## src/rtl/qr_engine.sv

```systemverilog
// Pipelined Givens norm r = sqrt(a^2+b^2) feeding a 10-lane result history.
// Define QR_ROUND_EN to round the root to nearest instead of truncating.
module qr_engine #(
  parameter int I_DATA_W = 16,
  parameter int R_W      = 16,
  parameter int LANES    = 10
) (
  input  logic                  i_clk,
  input  logic                  i_rst,
  input  logic                  i_trig,
  input  logic [2*I_DATA_W-1:0] i_data,
  output logic [LANES*R_W-1:0]  o_y_hat
);

`ifdef QR_ROUND_EN
  localparam bit ROUND = 1'b1;
`else
  localparam bit ROUND = 1'b0;
`endif

  typedef struct packed {
    logic        v;
    logic [15:0] root;
    logic [17:0] rem;
  } sq_t;

  // Four restoring-root iterations, consuming radicand pairs MSB first.
  function automatic sq_t sq_step(input sq_t s,
                                  input logic [7:0] pairs);
    sq_t        o;
    logic [19:0] r;
    logic [19:0] t;
    logic [7:0]  p;
    o = s;
    p = pairs;
    r = {2'b00, s.rem};
    for (int i = 0; i < 4; i++) begin
      r = {r[17:0], p[7:6]};
      p = {p[5:0], 2'b00};
      t = {2'b00, o.root, 2'b01};
      if (r >= t) begin
        r      = r - t;
        o.root = {o.root[14:0], 1'b1};
      end else begin
        o.root = {o.root[14:0], 1'b0};
      end
    end
    o.rem = r[17:0];
    return o;
  endfunction

  logic signed [15:0] a_s, b_s;
  logic signed [31:0] a_x, b_x;
  logic [31:0] a2_d, b2_d, a2_q, b2_q;
  logic [31:0] sum_d, sum_q;
  logic        v0_q, v1_q;
  logic [23:0] rad2_q;
  logic [15:0] rad3_q;
  logic [7:0]  rad4_q;
  sq_t         s_in;
  sq_t         s2_d, s3_d, s4_d, s5_d;
  sq_t         s2_q, s3_q, s4_q, s5_q;
  logic        rnd;
  logic [R_W-1:0] r_fin;
  logic [LANES-1:0][R_W-1:0] lane_d, lane_q;

  always_comb begin
    a_s  = $signed(i_data[31:16]);
    b_s  = $signed(i_data[15:0]);
    a_x  = 32'(a_s);
    b_x  = 32'(b_s);
    a2_d = a_x * a_x;
    b2_d = b_x * b_x;
    sum_d = a2_q + b2_q;
  end

  always_comb begin
    s_in = '{v: v1_q, root: 16'd0, rem: 18'd0};
    s2_d = sq_step(s_in, sum_q[31:24]);
    s3_d = sq_step(s2_q, rad2_q[23:16]);
    s4_d = sq_step(s3_q, rad3_q[15:8]);
    s5_d = sq_step(s4_q, rad4_q);
  end

  // Remainder exceeding root means the true root is above root+0.5.
  always_comb begin
    rnd   = ROUND && ({2'b00, s5_q.root} < s5_q.rem);
    r_fin = s5_q.root + {15'd0, rnd};
    lane_d = lane_q;
    if (s5_q.v) begin
      lane_d = {lane_q[LANES-2:0], r_fin};
    end
  end

  always_ff @(posedge i_clk) begin
    if (i_rst) begin
      v0_q   <= 1'b0;
      v1_q   <= 1'b0;
      a2_q   <= '0;
      b2_q   <= '0;
      sum_q  <= '0;
      rad2_q <= '0;
      rad3_q <= '0;
      rad4_q <= '0;
      s2_q   <= '0;
      s3_q   <= '0;
      s4_q   <= '0;
      s5_q   <= '0;
      lane_q <= '0;
    end else begin
      v0_q   <= i_trig;
      a2_q   <= a2_d;
      b2_q   <= b2_d;
      v1_q   <= v0_q;
      sum_q  <= sum_d;
      rad2_q <= sum_q[23:0];
      rad3_q <= rad2_q[15:0];
      rad4_q <= rad3_q[7:0];
      s2_q   <= s2_d;
      s3_q   <= s3_d;
      s4_q   <= s4_d;
      s5_q   <= s5_d;
      lane_q <= lane_d;
    end
  end

  assign o_y_hat = lane_q;

endmodule

```

## config.mk

```make
export PLATFORM = ihp-sg13g2
export DESIGN_NAME = qr_engine
export DESIGN_NICKNAME = d
export VERILOG_FILES = /design/src/rtl/qr_engine.sv
export SDC_FILE = /design/constraint.sdc
export NUM_CORES = 2
export LEC_CHECK = 0
export BUFFER_PORTS_ARGS = -buffer_cell sg13g2_buf_1
export CAP_MARGIN = 40
export CORE_MARGIN = 17
export CORE_UTILIZATION = 60
export DETAILED_ROUTE_END_ITERATION = 6
export PLACE_DENSITY = 0.86
export SYNTH_ARGS = -nofsm -noshare
export SYNTH_HDL_FRONTEND = slang
export SYNTH_SLANG_ARGS = --single-unit
```

## constraint.sdc

```tcl
create_clock -name i_clk -period 6.3 [get_ports i_clk]
set_input_delay 1.89 -clock i_clk [delete_from_list [all_inputs] [get_ports i_clk]]
set_output_delay 1.89 -clock i_clk [all_outputs]
set_load 0.01 [all_outputs]
```

Yosys cells after proc, flatten, opt, wreduce, memory -nomap -nowiden
Index checks and enable logic that the tools add are counted.
{"block": "totals", "ff_bits": 404, "inputBits": 35, "word_cells": 94}
{"block": "op_classes", "order_cmp": 16, "mul": 2, "addsub": 16, "n_mux": 31}
{"cell": "$mux 18", "count": 15}
{"cell": "$mul 16x16->32", "count": 2}
{"cell": "$add 32x32->32", "count": 1}
{"cell": "$ge 20x10->1", "count": 1}
{"cell": "$ge 20x11->1", "count": 1}
{"cell": "$ge 20x12->1", "count": 1}
{"cell": "$ge 20x13->1", "count": 1}
{"cell": "$ge 20x14->1", "count": 1}
{"cell": "$ge 20x15->1", "count": 1}
{"cell": "$ge 20x16->1", "count": 1}
{"cell": "$ge 20x17->1", "count": 1}
{"cell": "$ge 20x3->1", "count": 1}
{"cell": "$ge 20x4->1", "count": 1}
{"cell": "$ge 20x5->1", "count": 1}
{"cell": "$ge 20x6->1", "count": 1}
{"cell": "$ge 20x7->1", "count": 1}
{"cell": "$ge 20x8->1", "count": 1}
{"cell": "$ge 20x9->1", "count": 1}
{"cell": "$sub 18x10->18", "count": 1}
{"cell": "$sub 18x11->18", "count": 1}
{"cell": "$sub 18x12->18", "count": 1}
{"cell": "$sub 18x13->18", "count": 1}
{"cell": "$sub 18x14->18", "count": 1}
{"cell": "$sub 18x15->18", "count": 1}
{"cell": "other kinds (11)", "count": 26}

Logic depth before layout (Yosys ltp)
{"block": "depth", "depth_word": 8, "mapped_depth": 45}

Worst setup path before layout
No wires, ideal clock.
{"block": "synth_path", "path_kind": "input to register", "from": "input port i_data[2]", "to": "register b2_q[29]", "t_required_ns": 6.176, "path_slack_ns": 0.603, "setup_ns": 0.124, "t_arrival_ns": 5.573, "path_stages": 31, "path_buffers": 8, "path_cell_list": "buf_1 buf_2 buf_1 buf_2 xor2_1 xnor2_1 nand2_1 buf_1 a21oi_1 a21o_1 nand2_1 buf_1 xnor2_1 buf_1 buf_1 xor2_1 a21oi_1 xnor2_1 xor2_1 xnor2_1 xor2_1 nor2b_1 nand3_1 o21ai_1 nand3_1 nor2b_1 nor2_1 o21ai_1 a21oi_1 xnor2_1 nor2_1"}
{"block": "synth_via", "elab_chain_cells": 1}
{"element": "start, declared", "line_no": "11", "source": "input logic [2*I_DATA_W-1:0] i_data,"}
{"element": "$mul 16x16->32", "line_no": "73", "source": "b2_d = b_x * b_x;"}
{"element": "end signal, assigned", "line_no": "100", "source": "b2_q <= '0;"}
{"element": "end signal, assigned", "line_no": "113", "source": "b2_q <= b2_d;"}
{"element": "end, declared", "line_no": "54", "source": "logic [31:0] a2_d, b2_d, a2_q, b2_q;"}
No other way between the ends.
A chain may end at the register's enable or synchronous reset.

Worst setup path after layout
{"block": "layout_path", "from": "input port i_data[6]", "to": "register b2_q[28]"}
The elaborated chain is that of the path after synthesis.

==> impl_metrics.yaml <==
final_layout:
  regArea_um2: 19000
  antenna_cells_inserted: 0
  mostFrequentLayoutCells: "nand2_1 (870), xnor2_1 (787), nor2_1 (769), buf_1 (676), a21oi_1 (656)"
  syn2layout_area_growth_pct: 5.64
  nNetsFinal: 7498
  multiInputGateArea_um2: 57500
  layout_commonest_cell: "nand2_1"
  layout-drive-gt1-share: 0.0173
  fill_cells: 7253
setup_path:
  critPathLaunchType: "primary input"
  crit_arrival_ns: 6.15
  crit_fanout: 8
  crit_type: "primary input to register"
  required_ns: 6.46
  worstSetupEndpointType: "register"
  critical-path-top-cell-by-count: "a21oi_1"
  max_stage_delay_ns: 0.27
  cp_slowest_cell: "nor4_1"
yosys:
  avgSynthCellArea_um2: 11.9
  ys_ff_latch: 387
  synth.area.top_cells: "dfrbpq_1 (23%), xnor2_1 (14%), nand2_1 (7.5%)"
  yosysWarnings: 1
  synthCells: 7056
  synthFlopType: "dfrbpq_1"
  synth_seq_area_share: 0.226
  synth_top_area_frac: 0.226
  synth_cell_types: 42
  yosys.area.top_type: "dfrbpq_1"
  synth_area_um2: 83900
detailed_routing:
  avgViaCountPerCell: 6.39
  routed-wl-metal3_um: 69000
  metal2_length_um: 89600
  routed_wire_length_per_instance_um: 23.4
  drc_errors: 0
  routed_wl_um: 175000
  antenna_left: 0
  first_iter_violations: 4001
  wl_metal4_um: 15800
  vias: 47800
  dr.pass1.iters: 6
sta:
  drv_slew: 0
  setup_viol: 0
  hold_violations: 0
  tightest_slew_ns: 0.515
  finalCriticalPeriod_ns: 5.99
  fanout_violations: 0
  max_slew_margin: 0.795
  fin_skew_ns: 0.0110
  rsz0062_at_grt: "false"
  tns_ns: 0
  fin_crit_sh: 0.950
  timing.fmax_mhz: 167
run:
  maxCapViolCount: 0
clocking:
  cts_made_buffers: 58
  path_clk_slew_ns: 0.03
  cts_tree: "built"
  ctsHtreeMaxLevel: 3
  clockBufferDepth: 3
  clock-sinks: 387
  insertion_delay_ns: 0.29
  hold_buffers: 0
  root_buffer: "buf_16"
grt:
  grt_pass1_wl_um: 275000
  grt_pass1_vias: 43500
  track_usage: 0.131
  grt_antenna_before_repair: 0
  grt_max_degree: 9
  gr-total-overflow: 0
die:
  rows: 98
  start_util: 0.606
  io_pins: 195
  tap_cells: 0
  dieArea_um2: 166000
  die_h_um: 408
  die_w_um: 408
  core-area_um2: 138000
placement:
  hpwl_um: 142000
  port_buffers: 194
  gp_congestion: 0.525
run_status:
  status: "finished clean"
min_path:
  min_path_type: "register to register"
==> cell usage after synthesis, types with 35 or more instances <==
cell and count:
buf_2 89, nor3_1 131, and2_1 148, or2_1 128, mux2_1 69, nand3_1 146, a21o_1 147, buf_4 48
nor2b_1 152, dfrbpq_1 387, o21ai_1 640, nor2_1 770, a21oi_1 656, nand4_1 51, or3_1 35, inv_1 199
xor2_1 306, nand2b_1 333, buf_1 595, xnor2_1 787, a221oi_1 81, a22oi_1 115, nand2_1 870
==> logic make-up (layout without fill, tap and decap cells) <==
family,Yosys count,in the layout,synth area share
AOI/OAI and AO/OA,1648,1648,0.193
xor gates and xnor gates,1093,1093,0.189
buffers and inverters,949,973,0.0880
DFF,387,387,0.226
muxes,71,71,0.0154
other,2,392,0.000173
and+or+nand+nor,2906,2906,0.288
==> state kept, by name, indices dropped and copies added (netlist names) <==
register  count
rad2_q       24
b2_q         30
s3_q         27
sum_q        32
s2_q         10
s5_q         17
rad4_q        8
a2_q         30
s4_q         31
o_y_hat     160
v0_q          1
v1_q          1
rad3_q       16
==> cell type report <==
type / instances / share of cell area
Multi-Input combinational cell: 5718 / 0.649
Sequential cell: 387 / 0.214
Timing Repair Buffer: 705 / 0.0586
Clock buffer: 66 / 0.0335
Tie cell: 392 / 0.0321
Inverter: 201 / 0.0124
Clock inverter: 1 / 0.0000819
==> layer usage <==
layer	up-vias	part of all wire	GRT usage
Metal1	23800	-	-
Metal2	21400	0.51	0.343
Metal3	2488	0.39	0.185
Metal4	43	0.090	0.00927
Metal5	-	0.0021	0.000348
==> per-stage QoR <==
step / hold slack (ns) / util / worst slack [ns] / instance area (um^2) / instances
global placement: 0.247 / 0.618 / 0.245 / 85500 / 7386
finish: 0.254 / 0.641 / 0.313 / 88600 / 7470
detailed placement: 0.249 / 0.618 / 0.0979 / 85500 / 7386
global route: 0.230 / 0.641 / 0.0180 / 88600 / 7470
floorplan: 0.246 / - / 0.603 / 86700 / 7446
CTS: 0.257 / 0.640 / 0.408 / 88500 / 7453
==> final timing paths <==
path,startpoint,endpoint,slack [ns],depth (start not counted)
max,i_data[6],b2_q[28],0.31,31
min,s3_q[34],s4_q[34],0.25,1
max reg2reg,s3_q[19],s4_q[15],0.48,32
min reg2reg,s3_q[34],s4_q[34],0.25,1
==> timing repair <==
action,4_1_cts,5_1_grt
setup buffers,0,17
hold endpoints to repair,0,0
endpoints found under the setup margin,0,23
resized for setup,0,3
==> worst max-delay path: cells and delay by family <==
family,cells,cell delay [ns]
xor gates and xnor gates,4,0.65
buffers and inverters,3,0.45
and+or+nand+nor,6,0.92
AOI/OAI and AO/OA,18,2.24
Power is not shown: default switching activity piles up to over one toggle a cycle in this logic, so the estimate is an artifact.
